**src/rtl/cam_rx_word_aligner_pkg.sv**
```systemverilog
// Shared constants and lane state encoding for the camera LVDS word aligner.
// Imported by the lane FSM and the per-camera top.
package cam_rx_word_aligner_pkg;

  localparam int LANE_W = 8;
  localparam int SLIP_W = 5;

  localparam logic [LANE_W-1:0] DEF_TRAIN = 8'h3A;
  localparam int DEF_MATCH_COUNT = 16;
  localparam int DEF_SETTLE = 4;
  localparam int DEF_MAX_SLIPS = 16;

  typedef enum logic [2:0] {
    L_IDLE,
    L_CHECK,
    L_SLIP,
    L_SETTLE,
    L_LOCKED,
    L_FAIL
  } lane_st_e;

endpackage

```
**src/rtl/cam_rx_lane_aligner.sv**
```systemverilog
// One lane of bitslip training: match counter, slip pulse, settle wait.
// Outputs are registered straight from the FSM.
import cam_rx_word_aligner_pkg::*;

module cam_rx_lane_aligner #(
  parameter logic [LANE_W-1:0] TRAIN = DEF_TRAIN,
  parameter int MATCH_COUNT = DEF_MATCH_COUNT,
  parameter int SETTLE = DEF_SETTLE,
  parameter int MAX_SLIPS = DEF_MAX_SLIPS
) (
  input  logic              c,
  input  logic              rst,
  input  logic              rx_locked,
  input  logic              start,
  input  logic [LANE_W-1:0] word,
  output logic              slip,
  output logic              locked,
  output logic              failed,
  output logic [SLIP_W-1:0] slip_cnt
);

  localparam int MW = $clog2(MATCH_COUNT + 1);
  localparam int TW = $clog2(SETTLE + 1);
  localparam logic [MW-1:0] MATCH_LAST = MW'(MATCH_COUNT - 1);
  localparam logic [TW-1:0] SETTLE_LAST = TW'(SETTLE - 1);
  localparam logic [SLIP_W-1:0] SLIP_LIMIT = SLIP_W'(MAX_SLIPS);

  lane_st_e state;
  logic [MW-1:0] match_cnt;
  logic [TW-1:0] settle_cnt;

  always_ff @(posedge c) begin
    if (rst || !rx_locked || start) begin
      state      <= (rst || !rx_locked) ? L_IDLE : L_CHECK;
      match_cnt  <= '0;
      settle_cnt <= '0;
      slip_cnt   <= '0;
      slip       <= 1'b0;
      locked     <= 1'b0;
      failed     <= 1'b0;
    end else begin
      slip <= 1'b0;
      unique case (state)
        L_CHECK: begin
          if (word == TRAIN) begin
            if (match_cnt == MATCH_LAST) begin
              state  <= L_LOCKED;
              locked <= 1'b1;
            end else begin
              match_cnt <= match_cnt + 1'b1;
            end
          end else begin
            match_cnt <= '0;
            if (slip_cnt == SLIP_LIMIT) begin
              state  <= L_FAIL;
              failed <= 1'b1;
            end else begin
              state <= L_SLIP;
              slip  <= 1'b1;
            end
          end
        end
        L_SLIP: begin
          if (slip_cnt != '1)
            slip_cnt <= slip_cnt + 1'b1;
          settle_cnt <= '0;
          state      <= L_SETTLE;
        end
        // deserializer output still reflects the old bit offset here
        L_SETTLE: begin
          if (settle_cnt == SETTLE_LAST)
            state <= L_CHECK;
          else
            settle_cnt <= settle_cnt + 1'b1;
        end
        default: ;
      endcase
    end
  end

endmodule

```
**src/rtl/cam_rx_word_aligner.sv**
```systemverilog
// Per-camera word aligner: one training FSM per deserializer lane,
// plus registered all-locked / any-failed summary flags.
import cam_rx_word_aligner_pkg::*;

module cam_rx_word_aligner #(
  parameter int LANES = 5,
  parameter logic [LANE_W-1:0] TRAIN = DEF_TRAIN,
  parameter int MATCH_COUNT = DEF_MATCH_COUNT,
  parameter int SETTLE = DEF_SETTLE,
  parameter int MAX_SLIPS = DEF_MAX_SLIPS
) (
  input  logic                     c,
  input  logic                     rst,
  input  logic                     rx_locked,
  input  logic                     start,
  input  logic [LANE_W*LANES-1:0]  rxd,
  output logic [LANES-1:0]         rxd_align,
  output logic [LANES-1:0]         lane_aligned,
  output logic                     aligned,
  output logic                     fail,
  output logic [SLIP_W*LANES-1:0]  slip_count
);

  logic [LANES-1:0] lane_fail;

  for (genvar n = 0; n < LANES; n++) begin : g_lane
    cam_rx_lane_aligner #(
      .TRAIN       (TRAIN),
      .MATCH_COUNT (MATCH_COUNT),
      .SETTLE      (SETTLE),
      .MAX_SLIPS   (MAX_SLIPS)
    ) u_lane (
      .c         (c),
      .rst       (rst),
      .rx_locked (rx_locked),
      .start     (start),
      .word      (rxd[LANE_W*n +: LANE_W]),
      .slip      (rxd_align[n]),
      .locked    (lane_aligned[n]),
      .failed    (lane_fail[n]),
      .slip_cnt  (slip_count[SLIP_W*n +: SLIP_W])
    );
  end

  always_ff @(posedge c) begin
    if (rst) begin
      aligned <= 1'b0;
      fail    <= 1'b0;
    end else begin
      aligned <= &lane_aligned;
      fail    <= |lane_fail;
    end
  end

endmodule
```
**config.mk**
```make
export PLATFORM = asap7
export DESIGN_NAME = cam_rx_word_aligner
export DESIGN_NICKNAME = d
export VERILOG_FILES = /design/src/rtl/cam_rx_word_aligner_pkg.sv /design/src/rtl/cam_rx_lane_aligner.sv /design/src/rtl/cam_rx_word_aligner.sv
export SDC_FILE = /design/constraint.sdc
export NUM_CORES = 1
export LEC_CHECK = 0
export BUFFER_PORTS_ARGS = -buffer_cell BUFx2_ASAP7_75t_R
export CAP_MARGIN = 20
export CORE_ASPECT_RATIO = 1.2
export CORE_UTILIZATION = 55
export CORNER = TC
export DETAILED_ROUTE_END_ITERATION = 6
export GPL_TIMING_DRIVEN = 0
export HOLD_SLACK_MARGIN = 12.0
export PLACE_DENSITY = 0.79
export SETUP_SLACK_MARGIN = 2.0
export SLEW_MARGIN = 20
export SYNTH_ARGS = -nofsm -noshare
export SYNTH_HDL_FRONTEND = slang
export SYNTH_HIERARCHICAL = 1
export SYNTH_MINIMUM_KEEP_SIZE = 0
export SYNTH_SLANG_ARGS = --single-unit
```
**constraint.sdc**
```tcl
# times in ps, capacitances in fF
create_clock -name c -period 810 [get_ports c]
set_clock_uncertainty 20 [all_clocks]
set_input_delay 40.5 -clock c [delete_from_list [all_inputs] [get_ports c]]
set_output_delay 40.5 -clock c [all_outputs]
set_load 5 [all_outputs]
```
**asap7_excerpts/config.mk**
```make
# Some lines of asap7/config.mk
# The design's config.mk overrides what is set with ?=.
export DONT_USE_CELLS          = *x1p*_ASAP7* *xp*_ASAP7*
export DONT_USE_CELLS          += SDF* ICG*
export PLACE_DENSITY ?= 0.60
export MIN_ROUTING_LAYER       ?= M2
export MIN_CLK_ROUTING_LAYER   ?= M4
export MAX_ROUTING_LAYER       ?= M7
```
**asap7_excerpts/tech.lef**
```lef
# Some lines of asap7/lef/asap7_tech_1x_201209.lef
LAYER M2
  TYPE ROUTING ;
  DIRECTION HORIZONTAL ;
  WIDTH 0.018 ;
  PITCH 0.045 0.036 ;
END M2
LAYER M3
  TYPE ROUTING ;
  DIRECTION VERTICAL ;
  PITCH 0.036 ;
  WIDTH 0.018 ;
END M3
LAYER M4
  TYPE ROUTING ;
  DIRECTION HORIZONTAL ;
  PITCH 0.048 ;
  WIDTH 0.024 ;
END M4
LAYER M5
  TYPE ROUTING ;
  DIRECTION VERTICAL ;
  PITCH 0.048 ;
  WIDTH 0.024 ;
END M5
LAYER M6
  TYPE ROUTING ;
  DIRECTION HORIZONTAL ;
  PITCH 0.064 ;
  WIDTH 0.032 ;
END M6
LAYER M7
  TYPE ROUTING ;
  DIRECTION VERTICAL ;
  PITCH 0.064 ;
  WIDTH 0.032 ;
  TYPE ROUTING ;
  DIRECTION VERTICAL ;
END M7
# Some lines of asap7/lef/asap7sc7p5t_28_R_1x_220121a.lef
SITE asap7sc7p5t
  CLASS CORE ;
  SIZE 0.054 BY 0.270 ;
END asap7sc7p5t
```
**asap7_excerpts/setRC.tcl**
```tcl
# Some lines of asap7/setRC.tcl
# Resistance in kohm and capacitance in fF, per um of wire. Final timing uses extracted values instead.
set_layer_rc -layer M2 -resistance 4.62311E-02 -capacitance 1.84542E-01
set_layer_rc -layer M3 -resistance 3.63251E-02 -capacitance 1.53955E-01
set_layer_rc -layer M4 -resistance 2.03083E-02 -capacitance 1.89434E-01
set_layer_rc -layer M5 -resistance 1.93005E-02 -capacitance 1.71593E-01
set_layer_rc -layer M6 -resistance 1.18619E-02 -capacitance 1.76146E-01
set_layer_rc -layer M7 -resistance 1.25311E-02 -capacitance 1.47030E-01
set_wire_rc -signal -resistance 3.23151E-02 -capacitance 1.73323E-01
set_wire_rc -clock -resistance 5.13971E-02 -capacitance 1.44549E-01
```
**asap7_excerpts/cells.lib**
```liberty
/* Parts of the Liberty data used for synthesis and timing (excerpt, values as in the source).
   Cells: for some kinds of gate, the type with the most total area after synthesis (run 1). Some
   cells of the worst setup path after layout (run 1) are included. Delay tables are given for some
   arcs of that path. The other tables are samples, cut to their first index points. Units and
   nominal conditions, the same in each file, are given once. Everything else is left out. */
/* asap7/lib/NLDM/asap7sc7p5t_OA_RVT_TT_nldm_211120.lib.gz */
library (asap7sc7p5t_OA_RVT_TT_nldm_211120) {
  delay_model : table_lookup;
  capacitive_load_unit (1,ff);
  leakage_power_unit : "1pW";
  time_unit : "1ps";
  voltage_unit : "1V";
  input_threshold_pct_fall : 50;
  input_threshold_pct_rise : 50;
  nom_temperature : 25;
  nom_voltage : 0.7;
  output_threshold_pct_fall : 50;
  output_threshold_pct_rise : 50;
  slew_lower_threshold_pct_fall : 10;
  slew_lower_threshold_pct_rise : 10;
  slew_upper_threshold_pct_fall : 90;
  slew_upper_threshold_pct_rise : 90;
  operating_conditions (PVT_0P7V_25C) {
    process : 1;
    temperature : 25;
    voltage : 0.7;
  }
  cell (OA211x2_ASAP7_75t_R) {
    area : 0.11664;
    leakage_power () {
      value : 158.446;
    }
    pin (Y) {
      direction : output;
      function : "(A1 * B * C) + (A2 * B * C)";
      max_capacitance : 92.16;
    }
    pin (A1) {
      direction : input;
      capacitance : 0.488092;
    }
    pin (A2) {
      direction : input;
      capacitance : 0.516908;
    }
    pin (B) {
      direction : input;
      capacitance : 0.393812;
    }
    pin (C) {
      direction : input;
      capacitance : 0.404454;
    }
  }
}
/* asap7/lib/NLDM/asap7sc7p5t_SEQ_RVT_TT_nldm_220123.lib */
library (asap7sc7p5t_SEQ_RVT_TT_nldm_220123) {
  lu_table_template (delay_template_7x7) {
    variable_1 : input_net_transition;
    variable_2 : total_output_net_capacitance;
  }
  power_lut_template (passive_power_template_7x1) {
    variable_1 : input_transition_time;
  }
  cell (DFFHQNx1_ASAP7_75t_R) {
    area : 0.2916;
    leakage_power () {
      value : 229.737;
    }
    pin (QN) {
      direction : output;
      function : "IQN";
      max_capacitance : 46.08;
      timing () {
        related_pin : "CLK";
        timing_sense : non_unate;
        timing_type : rising_edge;
        cell_fall (delay_template_7x7) {
          index_1 ("5, 10, 20, 40, 80, 160, 320");
          index_2 ("0.72, 1.44, 2.88, 5.76, 11.52, 23.04, 46.08");
          values ( \
            "45.3965, 50.6291, 58.9449, 71.3712, 92.0028, 130.155, 205.035", \
            "47.1353, 52.3665, 60.6831, 73.1098, 93.7363, 131.906, 206.78", \
            "50.4067, 55.6394, 63.9543, 76.3841, 97.0178, 135.181, 210.049", \
            "56.0443, 61.2689, 69.5821, 82.014, 102.663, 140.816, 215.688", \
            "63.7522, 69.0054, 77.3232, 89.7627, 110.403, 148.556, 223.446", \
            "74.2208, 79.4393, 87.7537, 100.194, 120.85, 159.017, 233.905", \
            "88.24, 93.4425, 101.744, 114.199, 134.848, 173.039, 247.907" \
          );
        }
      }
    }
    pin (CLK) {
      direction : input;
      capacitance : 0.474736;
      internal_power () {
        when : "(!D * !QN)";
        fall_power (passive_power_template_7x1) {
          index_1 ("5, 10, 20");
          values ( \
            "0.573837, 0.570405, 0.564506" \
          );
        }
      }
    }
    pin (D) {
      direction : input;
      capacitance : 0.558822;
    }
    ff (IQN,IQNN) {
      clocked_on : "CLK";
      next_state : "!D";
    }
  }
}
/* asap7/lib/NLDM/asap7sc7p5t_SIMPLE_RVT_TT_nldm_211120.lib.gz */
library (asap7sc7p5t_SIMPLE_RVT_TT_nldm_211120) {
  lu_table_template (delay_template_7x7_x1) {
    variable_1 : input_net_transition;
    variable_2 : total_output_net_capacitance;
  }
  cell (OR2x2_ASAP7_75t_R) {
    area : 0.08748;
    pin (Y) {
      direction : output;
      function : "(A) + (B)";
      max_capacitance : 92.16;
      timing () {
        related_pin : "B";
        timing_sense : positive_unate;
        timing_type : combinational;
        cell_fall (delay_template_7x7_x1) {
          index_1 ("5, 10, 20, 40, 80, 160, 320");
          index_2 ("1.44, 2.88, 5.76, 11.52, 23.04, 46.08, 92.16");
          values ( \
            "22.7402, 26.1801, 31.8515, 41.8772, 60.9155, 98.477, 173.418", \
            "24.0987, 27.5225, 33.2169, 43.2571, 62.3079, 99.8879, 174.817", \
            "27.3217, 30.7461, 36.4453, 46.491, 65.5452, 103.114, 178.033", \
            "33.2661, 36.7419, 42.4701, 52.54, 71.5134, 109.112, 184.046", \
            "41.655, 45.286, 51.1951, 61.4608, 80.6826, 118.15, 193.069", \
            "53.1033, 57.0376, 63.2255, 73.6393, 92.5639, 130.781, 205.428", \
            "68.0405, 72.4828, 79.3239, 90.0236, 109.318, 146.76, 221.716" \
          );
        }
      }
    }
    pin (A) {
      direction : input;
      capacitance : 0.506717;
    }
    pin (B) {
      direction : input;
      capacitance : 0.520764;
    }
  }
  cell (OR3x1_ASAP7_75t_R) {
    area : 0.08748;
    leakage_power () {
      value : 98.7865;
    }
    pin (Y) {
      direction : output;
      function : "(A) + (B) + (C)";
      max_capacitance : 46.08;
    }
    pin (A) {
      direction : input;
      capacitance : 0.591509;
    }
    pin (B) {
      direction : input;
      capacitance : 0.553062;
    }
    pin (C) {
      direction : input;
      capacitance : 0.553348;
    }
  }
}
```
Yosys cells after proc, flatten, opt, wreduce, memory -nomap -nowiden:

Cells that the tools add are included.

* reduce and logical (&&, ||, !) cells: 50
* $add $sub $neg: 15
* bitwise logic cells: 10
* equal/unequal tests: 60
* muxes and demuxes: 56

Operators by type and width (count)
* two-way mux 3 bit: 30
* adder 5 x 1 -> 5 bit, second input constant: 10
* two-way mux 5 bit: 10
* equality test 3 x 2 -> 1 bit, second input constant: 15
* case mux 3 bit (3 select lines): 5
* AND reduction 3 bit: 15
* equality test 8 x 6 -> 1 bit, second input constant: 5
* case mux 3 bit (2 select lines): 5
* AND reduction 2 bit: 15
* equality test 5 x 4 -> 1 bit, second input constant: 5
* equality test 5 bit, second input constant: 5
* != test 5 bit, second input constant: 5
* != test 2 bit, second input constant: 10
* nonzero test 4 bit: 5
* != test 4 bit, second input constant: 4
* adder 3 x 1 -> 3 bit, second input constant: 5
* equality test 3 x 1 -> 1 bit, second input constant: 5
* OR reduction 3 bit: 5
* != test 3 x 2 -> 1 bit, second input constant: 4
* inverter 1 bit: 10
* nonzero test 2 bit: 5
* two-way mux 1 bit: 6
* AND reduction 5 bit: 1
* OR reduction 5 bit: 1
* 4 further kinds: 5

* logic and storage cells: 228
* bits of input ports: 44
* output and inout bits: 37
* register bits after elaboration: 97

Logic depth before layout (Yosys ltp):

Gate-level depths: netlist (run 1).

* depth after elaboration: 5
* depth in mapped cells: 6
* mapped depth without buffers: 5

Modules after synthesis:

The synthesis (run 1) kept the hierarchy.

By module, submodules not included
* cam_rx_lane_aligner (g_lane[0].u_lane ...): area an instance 14.478 um2, cells each 113, sequential area each 5.540 um2, times used 3
* cam_rx_lane_aligner (g_lane[4].u_lane): area an instance 14.784 um2, cells each 116, sequential area each 5.540 um2, times used 1
* cam_rx_lane_aligner (g_lane[3].u_lane): area an instance 14.551 um2, cells each 114, sequential area each 5.540 um2, times used 1
* cam_rx_word_aligner: area an instance 1.298 um2, cells each 9, sequential area each 0.583 um2, times used 1

Worst setup path after synthesis (run 1):

Ideal clock, no wire load.

* path type: reg2reg
* start point: reg g_lane[0].u_lane.match_cnt[1]
* end point: reg g_lane[0].u_lane.state[2]
* cell stages (with the launch flop): 6
* arrival: 223.9 ps
* buffers on the path: 0
* library setup time: 21.6 ps
* slack: 544.5 ps
* cell sequence: DFFHQNx1 -> OR4x1 -> OR2x2 -> AND3x2 -> OR5x1 -> OAI21x1

* word-level cells in the longest chain between the ends: 3

RTL lines
* start, declared: RTL line cam_rx_lane_aligner.sv:29 `logic [MW-1:0] match_cnt;`
* start signal, assigned: RTL line cam_rx_lane_aligner.sv:50 `match_cnt <= match_cnt + 1'b1;`
* equality test 5 x 4 -> 1 bit: RTL line cam_rx_lane_aligner.sv:46 `if (match_cnt == MATCH_LAST) begin`
* != test 4 x 3 -> 1 bit (no source line)
* AND reduction 3 bit (no source line)
* end signal, assigned: RTL line cam_rx_lane_aligner.sv:34 `state <= (rst || !rx_locked) ? L_IDLE : L_CHECK;`
* end, declared: RTL line cam_rx_lane_aligner.sv:28 `lane_st_e state;`

No other way between the ends.
A chain may end at the register's enable or synchronous reset.

Final worst setup path (run 1):

Ends and elaborated chain as after synthesis.

Use of the excerpt's cells after synthesis (run 1):

Instances and area
* DFFHQNx1: count 97, total area 28.285 um2
* OR3x1: count 49, total area 4.287 um2
* OA211x2: count 34, total area 3.966 um2
* OR2x2: count 7, total area 0.612 um2
* types not in the excerpt (31): count 391, total area 36.917 um2
* all cells: count 578, total area 74.066 um2

Cell delays on the worst setup path of the routed design (run 1):

Loads are pin plus wire capacitance. Wire resistance can move a delay away from a plain table lookup.

* path type: reg2reg
* clock arrival at the launching flip-flop: 63.8 ps

Arcs
* DFFHQNx1: timing arc CLK -> QN, edge in and out rise -> fall, input wire delay 0.0 ps, input slew 27.8 ps, fanout 5, load capacitance 4.17 fF, arc delay 71.6 ps, output arrival 135.4 ps
* OR4x1: timing arc B -> Y, edge in and out fall -> fall, input wire delay 0.3 ps, input slew 45.0 ps, fanout 4, load capacitance 3.02 fF, arc delay 54.3 ps, output arrival 190.0 ps
* OR2x2: timing arc B -> Y, edge in and out fall -> fall, input wire delay 0.2 ps, input slew 30.6 ps, fanout 2, load capacitance 1.42 fF, arc delay 30.4 ps, output arrival 220.6 ps
* AND3x2: timing arc C -> Y, edge in and out fall -> fall, input wire delay 0.1 ps, input slew 11.5 ps, fanout 6, load capacitance 4.36 fF, arc delay 25.5 ps, output arrival 246.2 ps
* OR5x1: timing arc E -> Y, edge in and out fall -> fall, input wire delay 0.4 ps, input slew 19.6 ps, fanout 1, load capacitance 1.32 fF, arc delay 52.0 ps, output arrival 298.6 ps
* OAI21x1: timing arc B -> Y, edge in and out fall -> rise, input wire delay 0.1 ps, input slew 20.7 ps, fanout 1, load capacitance 0.59 fF, arc delay 9.8 ps, output arrival 308.5 ps

* arrival: 308.6 ps
* required time: 841.0 ps
* slack: 532.5 ps

==> run metrics, run 1 <==
DRC=0; # resized after CTS=0; Die ar.=185 µm²; io pins=81; fraction of registers with async set/reset=0%; hold violation total from the final report=0; compound-cell area share of the yosys netlist=21.5%; RSZ-0062 raised after global routing=no; Hold Crit Start=rxd[25]; XOR/XNOR Fraction of Synth Area=1.30%; Mean Syn Cell Area=0.128 µm²; r2r setup slk=532 ps; critical path endpoint category=register; Pwr Density=2970 nW/µm²; cell taking the most area after synthesis=DFFHQNx1; Layout Utilization=64.5%; Initial Utilization=56.6%; setup TNS=0 ps; dpl hpwl=1030 µm; top cells by area, synth=DFFHQNx1 38%, OR3x1 5.8%, OA211x2 5.4%; Longest Clk Path Bufs=2; pin count of the biggest net entering global routing=16; GRT M4 Usage=2.62%; GRT Total Usage=8.85%; Crit Reg-Reg Startpoint=g_lane[0].u_lane/match_cnt[1]$_SDFFE_PP0P_; CTS tree=done; Worst-Margin Slew=69.9 ps; die width=12.6 µm; adder-cell share of the synthesized area=0%; critical setup path kind=reg2reg; PortBufs=80; Worst Path Max Fanout=6; reg2reg end=g_lane[0].u_lane/state[2]$_SDFFCE_PP0P_; routed length per instance=1.73 µm; Syn Inst Count=578; Worst Path Arrival=309 ps; Netlist cell types=35; share of layout cells above drive strength 1=38.0%; largest family of logic cells by synthesized area=simple AND/OR/NAND/NOR gates; DR pass1 iterations=4; Clock Pin Slew Worst Setup and Hold Paths=28 ps; Vias per Instance=7.00; number of vias in the routed layout=5384; setup bufs post-CTS=0; Worst Path Required=841 ps; clk sink count=97; RePlAce Congestion=0.527; count leader, synth=DFFHQNx1; core area=131 µm²; Post-Syn Nets=622; max-slew violation count=0; Hold Crit Class=in2reg; Die Y=14.7 µm; DRT antenna net count=0; Antenna diodes=0; M3 GRT Util=19.0%; Detailed Route Iter0 Violations=105; min Tclk post-route=278 ps; final setup violation count=0; Startpoint Class=register; Warnings, synthesis=37; Fill cells=715; GR Util M2=18.6%; GRT overflow=0; fmax=3600 MHz; synthesized cell area=74.1 µm²; first-pass GRT wire length=2230 µm; Worst VDD drop=1.38 mV; synth cell count leaders=97 x DFFHQNx1, 76 x INVx1, 49 x OR3x1; Worst-Skew Late Latency=65 ps; root buf cell=BUFx4; drt total wl=1330 µm; hold worst-path end=g_lane[3].u_lane/slip$_SDFF_PP0_; Yosys top cell area share=38.2%; H-tree levels=3; Max-Cap Viols=0; simple-gate portion of the synthesized area=33.1%; ys flop type=DFFHQNx1; vias in the first global route=5242; site row count=46; Final Cycle Share=34.3%; CTS buffer count=9; GR peak layer=M3; worst hold path depth=5; Layout area overhead=13.9%; leakage=76.6 nW; outcome=complete, no violations; net total in the final layout=716; Seq/Total Area, Yosys=38.2%; relative slew slack=78.2%; Seq cells post-synth=97; FF-to-FF path depth=5
placed cells by master, fill, tap and decap left out, drive strengths merged:
cell type and instances:
AND2 23, AND3 52, AND4 5, AND5 6
AO21 23, AO221 1, AO32 2, AOI21 10
AOI211 5, AOI22 2, AOI221 4, BUF 104
DFFHQN 97, INV 88, NAND2 31, NOR2 29
NOR3 9, OA21 34, OA211 34, OAI21 17
OAI22 6, OR2 7, OR3 52, OR4 20
OR5 10, XNOR2 6
routing by layer:
layer / routed length [µm] / up-vias
M1: - / 2237
M2: 500 / 2851
M3: 685 / 248
M4: 103 / 48
M5: 44 / 0
M6: 0 / 0
M7: 0 / -
worst max-delay path, cell delays in order, from the launching register on:
cell	delay, ps
DFFHQNx1	72
OR4x1	54
OR2x2	30
AND3x2	25
OR5x1	52
OAI21x1	10
cells by family (layout without fill, tap and decap cells):
kind of cell | Yosys count | after routing
simple gates | 244 | 244
buf+inv | 93 | 192
compound gates | 138 | 138
flops | 97 | 97
xor+xnor | 6 | 6
state kept, by name, summed over array words and instances (netlist names):
signal	cells
g_lane.u_lane/slip	5
g_lane.u_lane/match_cnt	25
g_lane.u_lane/slip_cnt	25
g_lane.u_lane/locked	5
g_lane.u_lane/settle_cnt	15
g_lane.u_lane/failed	5
fail	1
aligned	1
g_lane.u_lane/state	15
stage by stage:
| stage | power, mW | hold WS [ps] | setup slack [ps] | instance area, µm² | cells |
|---|---|---|---|---|---|
| after CTS | 0.251 | 12.8 | 533 | 84.4 | 769 |
| final | 0.250 | 14.2 | 532 | 84.4 | 769 |
| after global routing | 0.256 | 15.3 | 527 | 84.4 | 769 |
| after detailed placement | 0.180 | 37.7 | 534 | 82.6 | 750 |
| after global placement | 0.179 | 37.3 | 536 | 82.6 | 750 |
| after floorplan | 0.172 | 32.3 | 545 | 74.1 | 578 |
power breakdown:
group	internal, mW	leakage, nW	total [mW]	switching [mW]
Combinational	0.0122	53.5	0.0288	0.0166
Sequential	0.143	21.3	0.145	0.00242
Clock	0.0311	1.81	0.0763	0.0453
Total	0.186	76.6	0.250	0.0643
cell type report:
| cell class | count | area (µm²) | share of cell area, % |
|---|---|---|---|
| clock inverter | 2 | 0.146 | 0.173 |
| tap | 92 | 2.68 | 3.18 |
| clock buffer | 14 | 1.41 | 1.68 |
| sequential | 97 | 28.3 | 33.5 |
| buffer | 7 | 0.510 | 0.605 |
| multi-input combinational | 388 | 41.4 | 49.0 |
| timing repair buffer | 83 | 6.05 | 7.17 |
| inverter | 86 | 3.91 | 4.63 |
worst max path at each step:
stage | from | end | slack (ps)
2_1_floorplan | g_lane[0].u_lane/match_cnt[1]$_SDFFE_PP0P_ | g_lane[0].u_lane/state[2]$_SDFFCE_PP0P_ | 545
3_3_place_gp | g_lane[2].u_lane/match_cnt[1]$_SDFFE_PP0P_ | g_lane[2].u_lane/state[2]$_SDFFCE_PP0P_ | 536
3_5_place_dp | g_lane[0].u_lane/match_cnt[1]$_SDFFE_PP0P_ | g_lane[0].u_lane/state[2]$_SDFFCE_PP0P_ | 534
4_1_cts | g_lane[0].u_lane/match_cnt[1]$_SDFFE_PP0P_ | g_lane[0].u_lane/state[2]$_SDFFCE_PP0P_ | 533
5_1_grt | g_lane[0].u_lane/match_cnt[1]$_SDFFE_PP0P_ | g_lane[0].u_lane/state[2]$_SDFFCE_PP0P_ | 527
6_report | g_lane[0].u_lane/match_cnt[1]$_SDFFE_PP0P_ | g_lane[0].u_lane/state[2]$_SDFFCE_PP0P_ | 532
timing repair:
action,CTS,global route
hold buffers,3,0
hold endpoints to repair,5,0
endpoints found under the setup margin,0,0
Power figures use the tool's default switching activity.
==> run 2: changes to the inputs <==
ABC_AREA = 1   (was not set)
CORE_UTILIZATION = 54   (was 55)
PLACE_DENSITY = 0.8   (was 0.79)
clock period = 240 ps   (was 810 ps; I/O delays follow)
==> run metrics, run 2 <==
Pwr Density=7890 nW/µm²; Post-Syn Nets=820; Antenna diodes=0; site row count=53; Clock Pin Slew Worst Setup and Hold Paths=27 ps; fraction of registers with async set/reset=0%; DR pass1 iterations=2; Layout area overhead=24.8%; critical setup path kind=reg2reg; Worst Path Required=273 ps; wire length on M3=900 µm; drt total wl=1660 µm; io pins=81; DRT antenna net count=0; fmax=4060 MHz; ys flop type=DFFHQNx1; Die ar.=237 µm²; Worst Path Max Fanout=4; Vias per Instance=6.03; setup TNS=-46.8 ps; r2r setup slk=-7 ps; cell taking the most area after synthesis=DFFHQNx1; pin count of the biggest net entering global routing=15; Final Cycle Share=103%; top cells by area, synth=DFFHQNx1 29%, NAND2x1 11%, NOR2x1 9.0%; Netlist cell types=33; die width=14.2 µm; failing checks=negative setup slack; Yosys top cell area share=29.3%; Worst VDD drop=3.14 mV; clk sink count=97; Cell Count, Final, Fillers Out=1118; PortBufs=80; first-pass GRT wire length=2830 µm; Longest Clk Path Bufs=2; fin worst setup slack=-6.51 ps; Post-Place Cells=962; number of vias in the routed layout=6746; Startpoint Class=register; CTS tree=done; GRT Total Usage=9.02%; synth cell count leaders=119 x NAND2x1, 102 x INVx1, 99 x NOR2x1; Syn Inst Count=776; max-slew violation count=0; WL M2=589 µm; Max-Cap Viols=0; Worst-Skew Late Latency=66 ps; vias in the first global route=6697; routed length per instance=1.49 µm; Warnings, synthesis=37; critical path endpoint category=register; root buf cell=BUFx4; Detailed Route Iter0 Violations=96; Place WS=-21.7 ps; relative slew slack=73.8%; WL M4=101 µm; placed cell areas=106 µm²; share of layout cells above drive strength 1=45.8%; Initial Utilization=55.6%; Seq cells post-synth=97; min Tclk post-route=247 ps; hold violation total from the final report=0; hold_ws=13.7 ps; CTS buffer count=9; final setup violation count=12; DRC=0; Worst Path Arrival=279 ps; Die Y=16.7 µm; Hold Crit Class=in2reg; RSZ-0062 raised after global routing=yes; core area=174 µm²; RePlAce Congestion=0.536; GRT overflow=0; leakage=117 nW; synthesized cell area=96.6 µm²; net total in the final layout=1051; most common cell after layout, fill and taps aside=BUFx2; most frequent cells in the layout=153 x BUFx2, 114 x NAND2x1, 98 x INVx1, 92 x NOR2x1, 85 x DFFHQNx1; Mean Syn Cell Area=0.124 µm²; Seq/Total Area, Yosys=29.3%; H-tree levels=3; count leader, synth=NAND2x1; Worst-Margin Slew=83.9 ps; dpl hpwl=1170 µm; post-route cell area=121 µm²; outcome=finished with violations; top flop regs=g_lane.u_lane/match_cnt x25, g_lane.u_lane/slip_cnt x25
[run 2: cell types whose count changed after synthesis, sizes merged, moves of 21 or more]
| cell | change |
|---|---|
| NAND2 | +121 |
| NOR2 | +91 |
| INV | +61 |
| OR3 | -52 |
| AOI21 | +40 |
| AND3 | -39 |
| OAI21 | +28 |
| OA21 | -26 |
| OA211 | -24 |
| NAND3 | +21 |
[run 2: layout make-up]
type	instances	area (µm²)
buffer	12	1.49
sequential	97	28.5
fill	866	53.3
inverter	147	7.68
timing repair buffer	220	17.6
multi-input combinational	520	60.3
tap	106	3.09
clock buffer	16	1.91
[run 2: through the flow]
| step | total power, mW | utilization, % |
|---|---|---|
| 5_1_grt | 0.977 | 69.3 |
| 3_3_place_gp | 0.630 | 60.7 |
| 2_1_floorplan | 0.603 | - |
| 6_report | 0.951 | 69.3 |
| 3_5_place_dp | 0.631 | 60.7 |
| 4_1_cts | 0.949 | 67.7 |
[run 2: repair_timing]
item | in CTS | in global routing
pin swaps | 28 | 41
endpoints found under the hold margin | 60 | 0
endpoints found under the setup margin | 46 | 53
hold buffers | 71 | 0
setup buffers | 49 | 20
resized for setup | 11 | 16
[run 2: metal layers]
metal | global-route usage, % | vias to the layer above | share of wire (%)
M5 | 3.52 | 2 | 4.4
M7 | 0 | - | 0
M3 | 19.9 | 228 | 54
M2 | 18.4 | 3589 | 35
M1 | - | 2852 | -
M4 | 1.78 | 75 | 6.1
M6 | 0 | 0 | 0
[run 2: logic make-up (layout without fill, tap and decap cells)]
logic type	after synthesis	after routing	synth area share (%)
AND/OR/NAND/NOR	354	354	41.5
buffers and inverters	159	395	9.37
AO/OA/AOI/OAI	151	151	17.4
flip-flops	97	97	29.3
XOR/XNOR	15	15	2.49
[run 2: path summary, 6_finish.rpt]
kind	startpoint	endpoint	depth (start not counted)
setup / recovery	g_lane[1].u_lane/state[2]$_SDFFCE_PP0P_	g_lane[1].u_lane/state[1]$_SDFFCE_PP0P_	7
hold / removal	rxd[5]	g_lane[0].u_lane/match_cnt[0]$_SDFFE_PP0P_	8
setup reg to reg	g_lane[1].u_lane/state[2]$_SDFFCE_PP0P_	g_lane[1].u_lane/state[1]$_SDFFCE_PP0P_	7
hold reg to reg	g_lane[2].u_lane/settle_cnt[2]$_SDFFE_PP0P_	g_lane[2].u_lane/settle_cnt[2]$_SDFFE_PP0P_	1
[run 2: critical path, stage by stage, from the launching register on]
cell	delay (ps)
DFFHQNx2	81
NAND3x2	32
NOR2x2	21
INVx3	12
NOR2x1	12
AOI21x1	24
NAND2x1	19
NAND2x2	12
[run 2: power breakdown]
group	total (mW)	switching, mW	internal, mW
logic	0.166	0.0936	0.0721
registers	0.485	0.00544	0.480
clock network	0.300	0.157	0.143
==> run 3: changes to the inputs <==
CELL_PAD_IN_SITES_DETAIL_PLACEMENT = 1   (was not set)
CELL_PAD_IN_SITES_GLOBAL_PLACEMENT = 2   (was not set)
CORE_MARGIN = 1.5   (was not set)
CORE_UTILIZATION = 35   (was 54)
CTS_CLUSTER_SIZE = 8   (was not set)
PLACE_DENSITY = 0.79   (was 0.8)
==> run metrics, run 3 (synthesis results as in run 2) <==
outcome=finished with violations; Multi-input gate area=60.6 µm²; most frequent cells in the layout=154 x BUFx2, 113 x NAND2x1, 98 x INVx1, 93 x NOR2x1, 85 x DFFHQNx1; Clock Pin Slew Worst Setup and Hold Paths=29 ps; Max-Cap Viols=0; most common cell after layout, fill and taps aside=BUFx2; core area=269 µm²; DR pass1 iterations=4; share of layout cells above drive strength 1=46.7%; RePlAce Congestion=0.523; root buf cell=BUFx4; Critical Path Slowest Stage Cell=DFFHQNx2; GRT overflow=0; worst path buffer plus inverter count=1; routed length per instance=1.58 µm; crit-path cells=NAND3x2, NOR2x2, INVx3, NOR2x1, AOI21x1, NAND2x1, NAND2x2; r2r setup slk=-8 ps; DRT antenna net count=0; Antenna diodes=0; fin worst setup slack=-7.80 ps; Detailed Route Iter0 Violations=54; hold_ws=14.9 ps; FF-to-FF path depth=7; biggest cell delay along the critical path=82 ps; critical setup path kind=reg2reg; Setup crit end=g_lane[2].u_lane/state[0]$_DFFE_PP_; Layout Utilization=45.5%; Worst Path Arrival=284 ps; dpl hpwl=1340 µm; Final Cycle Share=103%; register area=28.5 µm²; Worst Setup SP=g_lane[2].u_lane/state[1]$_SDFFCE_PP0P_; PortBufs=80; first-pass GRT wire length=3070 µm; leakage=120 nW; Fill cells=1843; max-slew violation count=0; min Tclk post-route=248 ps; hold violation total from the final report=0; Worst-Margin Slew=74.7 ps; final setup violation count=14; CTS buffer count=9; failing checks=negative setup slack; Initial Utilization=35.8%; clk sink count=97; Post-Place Cells=988; io pins=81; fmax=4040 MHz; site row count=66; GRT Total Usage=5.97%; Worst VDD drop=2.49 mV; worst hold path depth=6; family with the most delay on the worst path=simple AND/OR/NAND/NOR gates; number of vias in the routed layout=6629; Crit path depth=7; Vias per Instance=5.73; die width=18.2 µm; critical path endpoint category=register; pin count of the biggest net entering global routing=15; RSZ-0062 raised after global routing=yes; top flop regs=g_lane.u_lane/match_cnt x25, g_lane.u_lane/slip_cnt x25; Pwr Density=7460 nW/µm²; Die Y=21.2 µm; Worst-Skew Late Latency=68 ps; relative slew slack=76.6%; Crit Reg-Reg Startpoint=g_lane[2].u_lane/state[1]$_SDFFCE_PP0P_; Worst Path Max Fanout=4; DRC=0; Longest Clk Path Bufs=2; Cell Count, Final, Fillers Out=1157; net total in the final layout=1064; reg2reg end=g_lane[2].u_lane/state[0]$_DFFE_PP_; Startpoint Class=register; Place WS=-22.0 ps; Hold Crit Class=in2reg; Layout area overhead=26.9%; Worst Path Required=276 ps; Die ar.=385 µm²; CTS tree=done; vias in the first global route=6793; H-tree levels=3; drt total wl=1830 µm
-- run 3: cell count changes in the layout (fill, tap and decap cells not counted), sizes merged --
| cell | delta |
|---|---|
| BUF | +11 |
| INV | +2 |
-- run 3: worst register-to-register path: stages (launching register included) --
cell      delay [ps]
DFFHQNx2          82
NAND3x2           33
NOR2x2            22
INVx3             12
NOR2x1            11
AOI21x1           25
NAND2x1           21
NAND2x2           13
-- run 3: final cells by class --
cell class | count | area share, %
Multi-Input combinational cell | 520 | 49.4
Sequential cell | 97 | 23.2
Timing Repair Buffer | 233 | 15.5
Inverter | 147 | 6.27
Tap cell | 132 | 3.14
Buffer | 12 | 1.21
Clock buffer | 14 | 1.12
Clock inverter | 2 | 0.119
-- run 3: report_power, final --
group | internal [mW] | switching (mW)
logic | 0.0756 | 0.0955
clock network | 0.0986 | 0.161
registers | 0.480 | 0.00520
total | 0.654 | 0.261
-- run 3: repair_timing --
item	CTS	global route
setup endpoints to repair	46	57
endpoints found under the hold margin	58	0
hold buffers	72	0
setup buffers	51	30
resized for setup	13	21
gates cloned	0	0
pin swaps	28	42
-- run 3: per-stage QoR --
step / power, mW / cell area [µm²] / TNS, ps
after floorplan: 0.603 / 96.7 / -6.60
after global placement: 0.632 / 106 / -507
after detailed placement: 0.632 / 106 / -517
after CTS: 0.911 / 119 / -45.4
after global routing: 0.946 / 123 / -271
final: 0.915 / 123 / -64.1
-- run 3: how the worst min path moves through the flow --
stage	slack [ps]	startpoint	endpoint
after floorplan	-13	rst	fail$_SDFF_PP0_
after global placement	30	rst	fail$_SDFF_PP0_
after detailed placement	31	rst	fail$_SDFF_PP0_
after CTS	12	rxd[31]	g_lane[3].u_lane/locked$_SDFFE_PP0P_
after global routing	13	rxd[31]	g_lane[3].u_lane/locked$_SDFFE_PP0P_
final	15	rxd[31]	g_lane[3].u_lane/locked$_SDFFE_PP0P_
-- run 3: layer usage --
| layer | up-vias | wire length [µm] | global-route usage (%) |
|---|---|---|---|
| M7 | - | 0 | 0 |
| M6 | 0 | 0 | 0 |
| M5 | 0 | 70 | 2.06 |
| M4 | 62 | 60 | 1.38 |
| M3 | 144 | 953 | 12.7 |
| M2 | 3549 | 745 | 12.7 |
| M1 | 2874 | - | - |
